===== src/rtl/dma_pkg.sv =====
// Shared constants for the DMA read master: FSM encodings, command field
// layout and word size.
package dma_pkg;

  localparam logic [2:0] RD_IDLE  = 3'd0;
  localparam logic [2:0] RD_CHK   = 3'd1;
  localparam logic [2:0] RD_SPACE = 3'd2;
  localparam logic [2:0] RD_REQ   = 3'd3;
  localparam logic [2:0] RD_DATA  = 3'd4;
  localparam logic [2:0] RD_DONE  = 3'd5;

  // Command word layout: {addr[31:0], bytes[15:0]}
  localparam int CMD_BYTES_LSB = 0;
  localparam int CMD_BYTES_W   = 16;
  localparam int CMD_ADDR_LSB  = 16;
  localparam int CMD_ADDR_W    = 32;
  localparam int CMD_W         = CMD_ADDR_W + CMD_BYTES_W;

  localparam int WORD_BYTES    = 4;
  localparam int WORDS_W       = 17;

  function automatic logic [WORDS_W-1:0] bytes_to_words(input logic [CMD_BYTES_W-1:0] bytes);
    logic [WORDS_W-1:0] sum;
    sum = {1'b0, bytes} + WORDS_W'(WORD_BYTES - 1);
    return sum >> 2;
  endfunction

endpackage


===== src/rtl/dma_rd_cmd_fifo.sv =====
// Show-ahead register FIFO holding pending read commands; a push into a full
// FIFO is dropped and flagged unless a pop frees a slot in the same cycle.
module dma_rd_cmd_fifo
  import dma_pkg::*;
#(
  parameter int DEPTH = 4,
  parameter int W     = CMD_W
) (
  input  logic         clk,
  input  logic         reset_n,
  input  logic         push_i,
  input  logic [W-1:0] din_i,
  input  logic         pop_i,
  output logic [W-1:0] dout_o,
  output logic         full_o,
  output logic         empty_o,
  output logic         overflow_o
);

  localparam int AW = (DEPTH > 1) ? $clog2(DEPTH) : 1;

  logic [W-1:0]  mem_q [DEPTH];
  logic [AW-1:0] wr_ptr_q, rd_ptr_q;
  logic [AW:0]   count_q, count_d;
  logic          full_q, full_d;
  logic          do_push, do_pop;

  assign do_pop     = pop_i & (count_q != '0);
  assign do_push    = push_i & (~full_q | do_pop);
  assign overflow_o = push_i & full_q & ~do_pop;

  always_comb begin
    count_d = count_q;
    if (do_push && !do_pop) begin
      count_d = count_q + 1'b1;
    end else if (do_pop && !do_push) begin
      count_d = count_q - 1'b1;
    end
    full_d = (count_d == (AW+1)'(DEPTH));
  end

  always_ff @(posedge clk or negedge reset_n) begin
    if (!reset_n) begin
      wr_ptr_q <= '0;
      rd_ptr_q <= '0;
      count_q  <= '0;
      full_q   <= 1'b0;
    end else begin
      if (do_push) wr_ptr_q <= wr_ptr_q + 1'b1;
      if (do_pop)  rd_ptr_q <= rd_ptr_q + 1'b1;
      count_q <= count_d;
      full_q  <= full_d;
    end
  end

  // Storage needs no reset; the pointers define what is valid.
  always_ff @(posedge clk) begin
    if (do_push) mem_q[wr_ptr_q] <= din_i;
  end

  assign dout_o  = mem_q[rd_ptr_q];
  assign full_o  = full_q;
  assign empty_o = (count_q == '0);

endmodule


===== src/rtl/dma_rd_master.sv =====
// DMA read master: queues read commands and runs each one as a series of
// single-outstanding Avalon-MM burst reads streamed to the data buffer.
//
// state    | meaning
// IDLE     | waiting for a queued command; pops and latches it
// CHK      | zero-length commands skip straight to DONE
// SPACE    | waits for the data buffer to have room for a full burst
// REQ      | read request held until the slave accepts it
// DATA     | collecting beats of the outstanding burst
// DONE     | one-cycle completion, then back to IDLE
module dma_rd_master
  import dma_pkg::*;
#(
  parameter int CMD_DEPTH = 4,
  parameter int MAX_BURST = 8,
  parameter int BC_W      = 7
) (
  input  logic            clk,
  input  logic            reset_n,
  input  logic            dma_rd_fifo_command_rq_i,
  input  logic [31:0]     dma_rd_addr_i,
  input  logic [15:0]     dma_rd_bytes_to_transfer_i,
  output logic            dma_rd_fifo_full_o,
  output logic [31:0]     avm_address_o,
  output logic            avm_read_o,
  output logic [BC_W-1:0] avm_burstcount_o,
  input  logic            avm_waitrequest_i,
  input  logic [31:0]     avm_readdata_i,
  input  logic            avm_readdatavalid_i,
  output logic [31:0]     dma_rd_data_o,
  output logic            dma_rd_data_valid_o,
  output logic            dma_rd_data_last_o,
  input  logic            dma_rd_data_almost_full_i,
  output logic            dma_rd_done_o,
  output logic            dma_rd_err_o
);

  logic [CMD_W-1:0]   fifo_din, fifo_dout;
  logic               fifo_empty, fifo_overflow, fifo_pop;
  logic [31:0]        cmd_addr;
  logic [15:0]        cmd_bytes;

  logic [2:0]         state_q, state_d;
  logic [31:0]        addr_q, addr_d;
  logic [WORDS_W-1:0] remain_q, remain_d;
  logic [BC_W-1:0]    burst_q, burst_d;
  logic [BC_W-1:0]    beat_q, beat_d;
  logic               unaligned;
  logic               beat_in;

  logic [31:0]        data_q;
  logic               valid_q, last_q, done_q, err_q;

  assign fifo_din = {dma_rd_addr_i, dma_rd_bytes_to_transfer_i};

  dma_rd_cmd_fifo #(
    .DEPTH (CMD_DEPTH),
    .W     (CMD_W)
  ) u_cmd_fifo (
    .clk        (clk),
    .reset_n    (reset_n),
    .push_i     (dma_rd_fifo_command_rq_i),
    .din_i      (fifo_din),
    .pop_i      (fifo_pop),
    .dout_o     (fifo_dout),
    .full_o     (dma_rd_fifo_full_o),
    .empty_o    (fifo_empty),
    .overflow_o (fifo_overflow)
  );

  assign cmd_addr  = fifo_dout[CMD_ADDR_LSB +: CMD_ADDR_W];
  assign cmd_bytes = fifo_dout[CMD_BYTES_LSB +: CMD_BYTES_W];

  // Beats arriving in any other state (e.g. left over from before a reset) are dropped.
  assign beat_in = avm_readdatavalid_i & (state_q == RD_DATA);

  always_comb begin
    state_d   = state_q;
    addr_d    = addr_q;
    remain_d  = remain_q;
    burst_d   = burst_q;
    beat_d    = beat_q;
    fifo_pop  = 1'b0;
    unaligned = 1'b0;
    case (state_q)
      RD_IDLE: begin
        if (!fifo_empty) begin
          fifo_pop  = 1'b1;
          addr_d    = {cmd_addr[31:2], 2'b00};
          remain_d  = bytes_to_words(cmd_bytes);
          unaligned = |cmd_addr[1:0];
          state_d   = RD_CHK;
        end
      end
      RD_CHK: begin
        state_d = (remain_q == '0) ? RD_DONE : RD_SPACE;
      end
      RD_SPACE: begin
        if (!dma_rd_data_almost_full_i) begin
          burst_d = (remain_q > WORDS_W'(MAX_BURST)) ? BC_W'(MAX_BURST) : BC_W'(remain_q);
          state_d = RD_REQ;
        end
      end
      RD_REQ: begin
        if (!avm_waitrequest_i) begin
          beat_d  = burst_q;
          state_d = RD_DATA;
        end
      end
      RD_DATA: begin
        if (beat_in) begin
          beat_d   = beat_q - 1'b1;
          remain_d = remain_q - 1'b1;
          if (beat_q == BC_W'(1)) begin
            addr_d  = addr_q + (32'(burst_q) << 2);
            state_d = (remain_q == WORDS_W'(1)) ? RD_DONE : RD_SPACE;
          end
        end
      end
      RD_DONE: begin
        state_d = RD_IDLE;
      end
      default: begin
        state_d = RD_IDLE;
      end
    endcase
  end

  always_ff @(posedge clk or negedge reset_n) begin
    if (!reset_n) begin
      state_q  <= RD_IDLE;
      addr_q   <= '0;
      remain_q <= '0;
      burst_q  <= '0;
      beat_q   <= '0;
    end else begin
      state_q  <= state_d;
      addr_q   <= addr_d;
      remain_q <= remain_d;
      burst_q  <= burst_d;
      beat_q   <= beat_d;
    end
  end

  // Output stage: one cycle behind the Avalon return; done trails last by one.
  always_ff @(posedge clk or negedge reset_n) begin
    if (!reset_n) begin
      data_q  <= '0;
      valid_q <= 1'b0;
      last_q  <= 1'b0;
      done_q  <= 1'b0;
      err_q   <= 1'b0;
    end else begin
      if (beat_in) data_q <= avm_readdata_i;
      valid_q <= beat_in;
      last_q  <= beat_in & (remain_q == WORDS_W'(1));
      done_q  <= (state_q == RD_DONE);
      err_q   <= err_q | fifo_overflow | unaligned;
    end
  end

  assign avm_address_o       = addr_q;
  assign avm_read_o          = (state_q == RD_REQ);
  assign avm_burstcount_o    = burst_q;
  assign dma_rd_data_o       = data_q;
  assign dma_rd_data_valid_o = valid_q;
  assign dma_rd_data_last_o  = last_q;
  assign dma_rd_done_o       = done_q;
  assign dma_rd_err_o        = err_q;

endmodule


===== config.mk =====
export PLATFORM = asap7
export DESIGN_NAME = dma_rd_master
export DESIGN_NICKNAME = d
export VERILOG_FILES = /design/src/rtl/dma_pkg.sv /design/src/rtl/dma_rd_cmd_fifo.sv /design/src/rtl/dma_rd_master.sv
export SDC_FILE = /design/constraint.sdc
export NUM_CORES = 1
export LEC_CHECK = 0
export ABC_AREA = 0
export BUFFER_PORTS_ARGS = -buffer_cell BUFx2_ASAP7_75t_R
export CAP_MARGIN = 10
export CORE_MARGIN = 1
export CORE_UTILIZATION = 40
export CORNER = TC
export DETAILED_ROUTE_END_ITERATION = 10
export PLACE_DENSITY = 0.67
export SYNTH_ARGS = -nofsm -noshare
export SYNTH_HDL_FRONTEND = slang
export SYNTH_SLANG_ARGS = --single-unit

===== constraint.sdc =====
# times in ps, capacitances in fF
create_clock -name clk -period 427 [get_ports clk]
set_input_delay 85.4 -clock clk [delete_from_list [all_inputs] [get_ports clk]]
set_output_delay 85.4 -clock clk [all_outputs]
set_load 0.5 [all_outputs]

# Yosys cells after proc, flatten, opt, wreduce, memory -nomap -nowiden
# Memory sizes are Yosys's and may differ from the RTL's.
# Index checks and enable logic that the tools add are counted.
# W data, S select, Z words.
[totals]
inputBits = 86
latchBits = 0
reg_bits = 110
wordCells = 92
n_memories = 1
mem_bits_rw = 192
mem_bits_ro = 0
[memory_table]
columns = ["memory", "words", "word_bits", "rd", "rd_ports_with_merged_regs", "write_ports", "line_no", "source"]
rows = [
  ["u_cmd_fifo.mem_q", 4, 48, 1, 0, 1, "dma_rd_cmd_fifo.sv:22", "logic [W-1:0] mem_q [DEPTH];"],
]
[op_classes]
bitwise = 12
n_lt_le_gt_ge = 1
muxes = 27
n_reduce_logical = 16
multipliers = 0
n_eq_ne = 13
shift = 0
div = 0
add_sub_neg = 8
[ops]
columns = ["cell", "count"]
rows = [
  ["$mux W32", 3],
  ["$pmux W32 S2", 1],
  ["$mux W17", 2],
  ["$pmux W17 S2", 1],
  ["$add A32 B9 Y32", 1],
  ["$mux W3", 9],
  ["$mux W7", 3],
  ["$add A16 B2 Y17 const B", 1],
  ["$eq A17 B1 Y1 const B", 1],
  ["$gt A17 B4 Y1 const B", 1],
  ["$logic_not A17 Y1", 1],
  ["$sub A17 B1 Y17 const B", 1],
  ["$pmux W3 S5", 1],
  ["$pmux W7 S2", 1],
  ["$eq A3 B3 Y1 const B", 3],
  ["$ne A2 B2 Y1 const B", 4],
  ["$eq A7 B1 Y1 const B", 1],
  ["$sub A7 B1 Y7 const B", 1],
  ["$and A1 B1 Y1", 6],
  ["$eq A3 B2 Y1 const B", 2],
  ["$logic_not A3 Y1", 2],
  ["$mux W1", 6],
  ["$reduce_and A3 Y1", 2],
  ["$reduce_and A5 Y1", 1],
  ["other kinds (14)", 22],
]

# Longest topological paths before layout
# Gate-level depths: netlist (run 1).
[logic_depth]
depth_word = 11
ltp_mapped = 11
ltp_nobuf = 9

# Cells and area by module
# Synthesis (run 1) repeated with hierarchy kept, for this count alone.
[hier_totals]
cells_unflattened = 1829
hier_area_um2 = 230.320
[modules_own_cells]
columns = ["module", "instances", "cells_per_inst", "area_each_um2", "seq_area_each_um2"]
rows = [
  ["dma_rd_cmd_fifo", 1, 1162, 141.645, 59.020],
  ["dma_rd_master", 1, 667, 88.676, 36.771],
]

# Worst setup path before layout (run 1)
# No wires, ideal clock.
[synth_timing]
kind = "register to register"
start = "reg burst_q[1], in the netlist avm_burstcount_o[1]"
end = "reg addr_q[30], in the netlist avm_address_o[30]"
t_required_ps = 400.3
t_arrival_ps = 352.1
path_slack_ps = 48.1
path_stages_with_launch = 10
n_path_buf = 0
cell_sequence = "DFFASRHQNx1 > INVx1 > FAx1 > MAJx2 > AO211x2 > OR4x1 > OR4x1 > OR3x1 > AO21x1 > AOI22x1"
[synth_via]
elab_chain_cells = 4
[synth_lines]
columns = ["element", "line_no", "source"]
rows = [
  ["start, declared", "dma_rd_master.sv:46", "logic [BC_W-1:0] burst_q, burst_d;"],
  ["start signal, assigned", "dma_rd_master.sv:140", "burst_q <= burst_d;"],
  ["$add A32 B9 Y32", "dma_rd_master.sv:115", "addr_d = addr_q + (32'(burst_q) << 2);"],
  ["$mux W32", "dma_rd_master.sv:114", "if (beat_q == BC_W'(1)) begin"],
  ["$mux W32", "dma_rd_master.sv:111", "if (beat_in) begin"],
  ["$pmux W32 S2", "dma_rd_master.sv:85", "case (state_q)"],
  ["end signal, assigned", "dma_rd_master.sv:138", "addr_q <= addr_d;"],
  ["end, declared", "dma_rd_master.sv:44", "logic [31:0] addr_q, addr_d;"],
]
# No other way between the ends. The select of a mux whose other input is x is not followed.
# A chain may end at the register's enable or synchronous reset.

# Worst setup path in the final report (run 1)
# Same ends and word-level chain as after synthesis.

==> results.py, run 1 <==
metrics = {
    "cells_and_area": {
        "fillerInstances": 2606,
        "diodes": 0,
        "final_cell_mix": "AO21x1 (313), NOR2x1 (212), DFFHQNx1 (192)",
        "final_nets": 1893,
        "area_growth_pct": 10.4,
        "final_common_cell": "AO21x1",
        "layout-drive-gt1-share": 0.265,
        "post-route-util": 0.446,
    },
    "timing": {
        "slew_headroom": 0.356,
        "period_needed_ps": 404,
        "tns_ps": 0,
        "skew_ps": 10.6,
        "finalCritPeriodShare": 0.947,
        "setup_viol": 0,
        "rsz0062_at_grt": "no",
        "fmax_mhz": 2470,
        "slew_violations": 0,
        "hold_viol_final": 0,
        "worst_slew_pin_slew_ps": 206,
    },
    "global_routing": {
        "grt_pass1_vias": 13100,
        "track_usage": 0.0824,
        "grt_pass1_wl_mm": 6.93,
        "grt_max_degree": 97,
        "overflow": 0,
    },
    "critical_path": {
        "crit_top_cell": "OR4x1",
        "crit_slowest_cell": "DFFASRHQNx1",
        "crit_arrival_ps": 468,
        "cp-start-kind": "flip-flop",
        "cp_cell_sequence": "INVx1, FAx1, MAJx2, AO211x2, OR4x1, OR4x1, OR3x1, AO21x1, AOI22x1",
        "critPathMaxFanout": 6,
        "worstPathRequired_ps": 491,
        "max_stage_delay_ps": 73,
        "critical_path_class": "reg2reg",
        "crit_path_end_kind": "flip-flop",
    },
    "synth": {
        "avgSynthCellArea_um2": 0.133,
        "synth_ff_type": "DFFHQNx1",
        "ys_seq_area_frac": 0.447,
        "synth_compound_area_frac": 0.245,
        "synthArstFlopShare": 0.354,
        "synth-simple-area-share": 0.215,
        "synth_xor_area_frac": 0.0202,
        "ys_warn_count": 1,
        "synthAdderAreaFrac": 0.00218,
        "synth_comb_area_leader": "compound AO/OA/AOI/OAI gates",
        "synth_cells": 1612,
        "synth_area_um2": 214,
        "ys_ff_latch": 297,
        "synth_cell_types": 41,
    },
    "power_and_ir_drop": {
        "seq_power_share": 0.389,
        "clockPowerShare": 0.130,
        "power.total_mw": 4.73,
        "p_sw_mw": 1.70,
        "power.density_mw_per_mm2": 20000,
        "internal_power_mw": 3.03,
        "p_leak_nw": 178,
        "peakVddDrop_uv": 6150,
        "p_comb_frac": 0.481,
        "switching_share": 0.360,
    },
    "clocking": {
        "cts_tree": "done",
        "postCtsSetupRepairBufs": 0,
        "clock_sinks": 297,
        "htree_levels": 1,
        "insertion_delay_ps": 89,
        "clk_pin_slew_ps": 16,
        "clk_path_buf_depth": 3,
        "cts_made_buffers": 18,
        "cts_resized": 0,
        "hold_buffers": 0,
        "root_buffer": "BUFx8",
    },
    "flow_run": {
        "max_cap_viol_count": 0,
    },
    "die": {
        "design.core.area_um2": 530,
        "die_h_um": 25.2,
        "rows": 85,
        "ios": 163,
        "dieArea_um2": 633,
        "die_x_um": 25.2,
        "initial_core_util": 0.404,
    },
    "drt": {
        "routed_wl_mm": 4.44,
        "m3_length_mm": 1.94,
        "wl_m2_mm": 1.91,
        "drt-initial-drc-count": 371,
        "postRouteAntennaNets": 0,
        "wl_per_cell_um": 2.23,
        "via_per_inst": 7.23,
        "dr.pass1.iters": 4,
        "vias": 14400,
        "drc": 0,
        "wl_m4_um": 391,
    },
    "placement": {
        "portBuffers": 157,
        "gp_congestion": 0.568,
        "post-dp-hpwl_mm": 3.04,
    },
    "min_path": {
        "hp-class": "in2async",
    },
    "outcome": {
        "status": "finished clean",
    },
}
per-stage QoR:
stage               instances  hold WS, ps  area [um2]  setup slack (ps)
CTS                      1988         16.1         237              24.6
detailed placement       1956         57.2         230              26.3
floorplan                1720         55.1         219              48.1
global placement         1956         57.3         230              28.7
global route             1988         13.7         237              10.0
finish                   1988         20.6         237              22.5
power by group through the flow:
stage | logic (mW) | clock network [mW] | registers [mW]
after global routing | 2.40 | 0.650 | 1.87
final | 2.28 | 0.617 | 1.84
after global placement | 2.26 | 0 | 1.86
after floorplan | 2.01 | 0 | 1.81
after detailed placement | 2.28 | 0 | 1.86
after CTS | 2.28 | 0.628 | 1.84
flip-flops by register name, indices dropped and copies added, names as in the netlist, 3 cells and up:
name / cells
u_cmd_fifo.count_q: 3
avm_address_o: 30
state_q: 3
beat_q: 7
u_cmd_fifo.mem_q: 192
dma_rd_data_o: 32
avm_burstcount_o: 4
remain_q: 17
final timing paths:
path	endpoint	slack, ps	depth (start not counted)	from
max reg2reg	avm_address_o[30]$_DFFE_PN0P_	23	9	avm_burstcount_o[1]$_DFFE_PN0P_
min in group clk	u_cmd_fifo.mem_q[3][12]$_DFFE_PP_	22	2	dma_rd_bytes_to_transfer_i[12]
max	avm_address_o[30]$_DFFE_PN0P_	23	9	avm_burstcount_o[1]$_DFFE_PN0P_
min reg2reg	avm_address_o[31]$_DFFE_PN0P_	57	1	avm_address_o[31]$_DFFE_PN0P_
min	dma_rd_data_o[14]$_DFFE_PN0P_	21	1	reset_n
max in group asynchronous	avm_address_o[10]$_DFFE_PN0P_	299	2	reset_n
critical path, delay by kind of cell, from the launching register on:
family          cells  cell delay (ps)
compound gates      3               71
fa+ha+maj           2               74
buf+inv             1               33
flops               1               73
simple gates        3              128
cell usage after synthesis, types with 8 or more instances:
library cell	n	area share
BUFx3	8	0.0033
AND2x2	91	0.037
AOI22x1	8	0.0054
INVx1	136	0.028
OR5x1	10	0.0054
OA21x2	36	0.017
NAND2x1	63	0.026
OR3x1	26	0.011
BUFx2	106	0.036
AO211x2	9	0.0098
AO32x1	8	0.0044
NOR2x1	212	0.086
AO21x1	313	0.13
OR4x1	20	0.0095
AOI21x1	16	0.0087
OA211x2	56	0.030
DFFHQNx1	192	0.26
AND4x1	13	0.0062
OAI21x1	31	0.017
OAI22x1	12	0.0082
XOR2x2	9	0.0067
XNOR2x2	18	0.013
AND3x1	41	0.017
DFFASRHQNx1	105	0.19
OR2x2	31	0.013
cells by family after synthesis:
kind of cell | after synthesis
compound gates | 513
xor+xnor | 27
fa+ha+maj | 3
buf+inv | 256
flops | 297
other cells | 2
simple gates | 514
cell type report:
type / instances / area [um2] / share of cell area
tie: 110 / 4.81 / 0.0203
sequential: 297 / 95.8 / 0.405
multi-input combinational: 1057 / 104 / 0.437
tap: 170 / 4.96 / 0.0209
clock buffer: 27 / 6.72 / 0.0284
clock inverter: 5 / 0.365 / 0.00154
inverter: 139 / 6.14 / 0.0259
timing repair buffer: 183 / 14.5 / 0.0612
routing by layer:
layer	share of wire	vias to the layer above	global-route usage
M4	0.088	123	0.0194
M1	-	5689	-
M7	0	-	0
M3	0.44	678	0.151
M6	0	0	0
M2	0.43	7880	0.209
M5	0.044	0	0.0257
Power figures use the tool's default switching activity.
==> inputs of run 2 (changes only) <==
CORE_UTILIZATION = 47   (was 40)
PLACE_DENSITY = 0.75   (was 0.67)
==> results.py, run 2 (synthesized netlist as in run 1, its figures left out) <==
metrics = {
    "die": {
        "design.core.area_um2": 449,
        "die_x_um": 23.4,
        "die_h_um": 23.4,
        "dieArea_um2": 546,
        "rows": 78,
        "initial_core_util": 0.477,
        "ios": 163,
    },
    "timing": {
        "fmax_mhz": 2450,
        "tns_ps": 0,
        "period_needed_ps": 408,
        "hold_viol_final": 0,
        "finalCritPeriodShare": 0.955,
        "slew_violations": 0,
        "setup_viol": 0,
        "slew_headroom": 0.391,
        "worst_slew_pin_slew_ps": 195,
        "rsz0062_at_grt": "no",
        "skew_ps": 8.30,
    },
    "cells_and_area": {
        "layout-drive-gt1-share": 0.264,
        "fin_cells": 1973,
        "area_growth_pct": 10.0,
        "fillerInstances": 2253,
        "final_common_cell": "AO21x1",
        "final_nets": 1895,
        "final_cell_mix": "AO21x1 (313), NOR2x1 (212), DFFHQNx1 (192)",
        "ff_latch_area_um2": 95.8,
        "multi_input_area_um2": 104,
        "largest_reg_flops": 192,
        "diodes": 0,
        "top_register": "u_cmd_fifo.mem_q",
    },
    "critical_path": {
        "path_delay_family": "simple AND/OR/NAND/NOR gates",
        "critical_path_class": "reg2reg",
        "max_stage_delay_ps": 73,
        "crit_path_end_kind": "flip-flop",
        "cp.buffers_inverters": 1,
        "worstPathRequired_ps": 489,
        "cp-start-kind": "flip-flop",
        "cp_cell_sequence": "INVx1, FAx1, MAJx2, AO211x2, OR4x1, OR4x1, OR3x1, AO21x1, AOI22x1",
        "crit_arrival_ps": 469,
        "crit_top_cell": "OR4x1",
        "crit_slowest_cell": "DFFASRHQNx1",
        "critPathMaxFanout": 6,
    },
    "clocking": {
        "root_buffer": "BUFx8",
        "htree_levels": 1,
        "cts_resized": 0,
        "insertion_delay_ps": 85,
        "clock_sinks": 297,
        "postCtsSetupRepairBufs": 0,
        "clk_path_buf_depth": 3,
        "clk_pin_slew_ps": 17,
        "cts_tree": "done",
        "hold_buffers": 0,
        "cts_made_buffers": 17,
    },
    "outcome": {
        "status": "finished clean",
    },
    "drt": {
        "postRouteAntennaNets": 0,
        "via_per_inst": 7.33,
        "m3_length_mm": 1.91,
        "routed_wl_mm": 4.22,
        "wl_m4_um": 450,
        "wl_m2_mm": 1.73,
        "vias": 14500,
        "wl_per_cell_um": 2.14,
        "drt-initial-drc-count": 398,
        "drc": 0,
        "dr.pass1.iters": 4,
    },
    "power_and_ir_drop": {
        "peakVddDrop_uv": 7750,
        "power.total_mw": 4.67,
        "power.density_mw_per_mm2": 19800,
        "p_leak_nw": 177,
    },
    "placement": {
        "post-dp-hpwl_mm": 2.95,
        "portBuffers": 157,
        "dp_cells": 1945,
        "gp_congestion": 0.570,
    },
    "global_routing": {
        "grt_pass1_wl_mm": 6.65,
        "grt_max_degree": 77,
        "grt_pass1_vias": 13000,
        "track_usage": 0.0918,
        "overflow": 0,
    },
    "min_path": {
        "hp-class": "in2async",
    },
    "flow_run": {
        "max_cap_viol_count": 0,
    },
}
## run 2: cell count changes in the layout (fill, tap and decap cells not counted), sizes merged
cell,change
BUF,-1
## run 2: area by class of cell
type                            instances  area share
Clock inverter                          5     0.00173
Tap cell                              156      0.0193
Tie cell                              110      0.0204
Inverter                              139      0.0260
Multi-Input combinational cell       1057       0.439
Clock buffer                           23      0.0243
Sequential cell                       297       0.406
Timing Repair Buffer                  186      0.0633
## run 2: path summary, 6_finish.rpt
kind / from / to / slack [ps] / depth (start not counted)
max: avm_burstcount_o[1]$_DFFE_PN0P_ / avm_address_o[30]$_DFFE_PN0P_ / 19 / 9
min: reset_n / dma_rd_data_o[24]$_DFFE_PN0P_ / 24 / 1
max reg2reg: avm_burstcount_o[1]$_DFFE_PN0P_ / avm_address_o[30]$_DFFE_PN0P_ / 19 / 9
min reg2reg: avm_address_o[31]$_DFFE_PN0P_ / avm_address_o[31]$_DFFE_PN0P_ / 58 / 1
max in group asynchronous: reset_n / dma_rd_data_o[4]$_DFFE_PN0P_ / 284 / 2
min in group clk: dma_rd_bytes_to_transfer_i[13] / u_cmd_fifo.mem_q[0][13]$_DFFE_PP_ / 25 / 2
## run 2: per-stage QoR
step           setup WS, ps  area [um2]   util  hold WS (ps)
3_3_place_gp           29.4         230  0.511          57.4
2_1_floorplan          48.1         219      -          55.1
4_1_cts                18.7         236  0.525          21.6
6_report               19.2         236  0.525          23.8
3_5_place_dp           22.0         230  0.511          58.3
5_1_grt                8.64         236  0.525          19.5
## run 2: power by group
part           leakage (nW)  internal (mW)  switching [mW]  total [mW]
logic                   106           1.19            1.07        2.27
clock network          9.23          0.283           0.277       0.560
registers              61.7           1.51           0.333        1.84
## run 2: routing by layer
layer | vias up | part of all wire | global-route usage
M2 | 7873 | 0.41 | 0.237
M3 | 799 | 0.45 | 0.172
M5 | 0 | 0.031 | 0.0204
M4 | 105 | 0.11 | 0.0227
M1 | 5690 | - | -
M6 | 0 | 0 | 0
M7 | - | 0 | 0
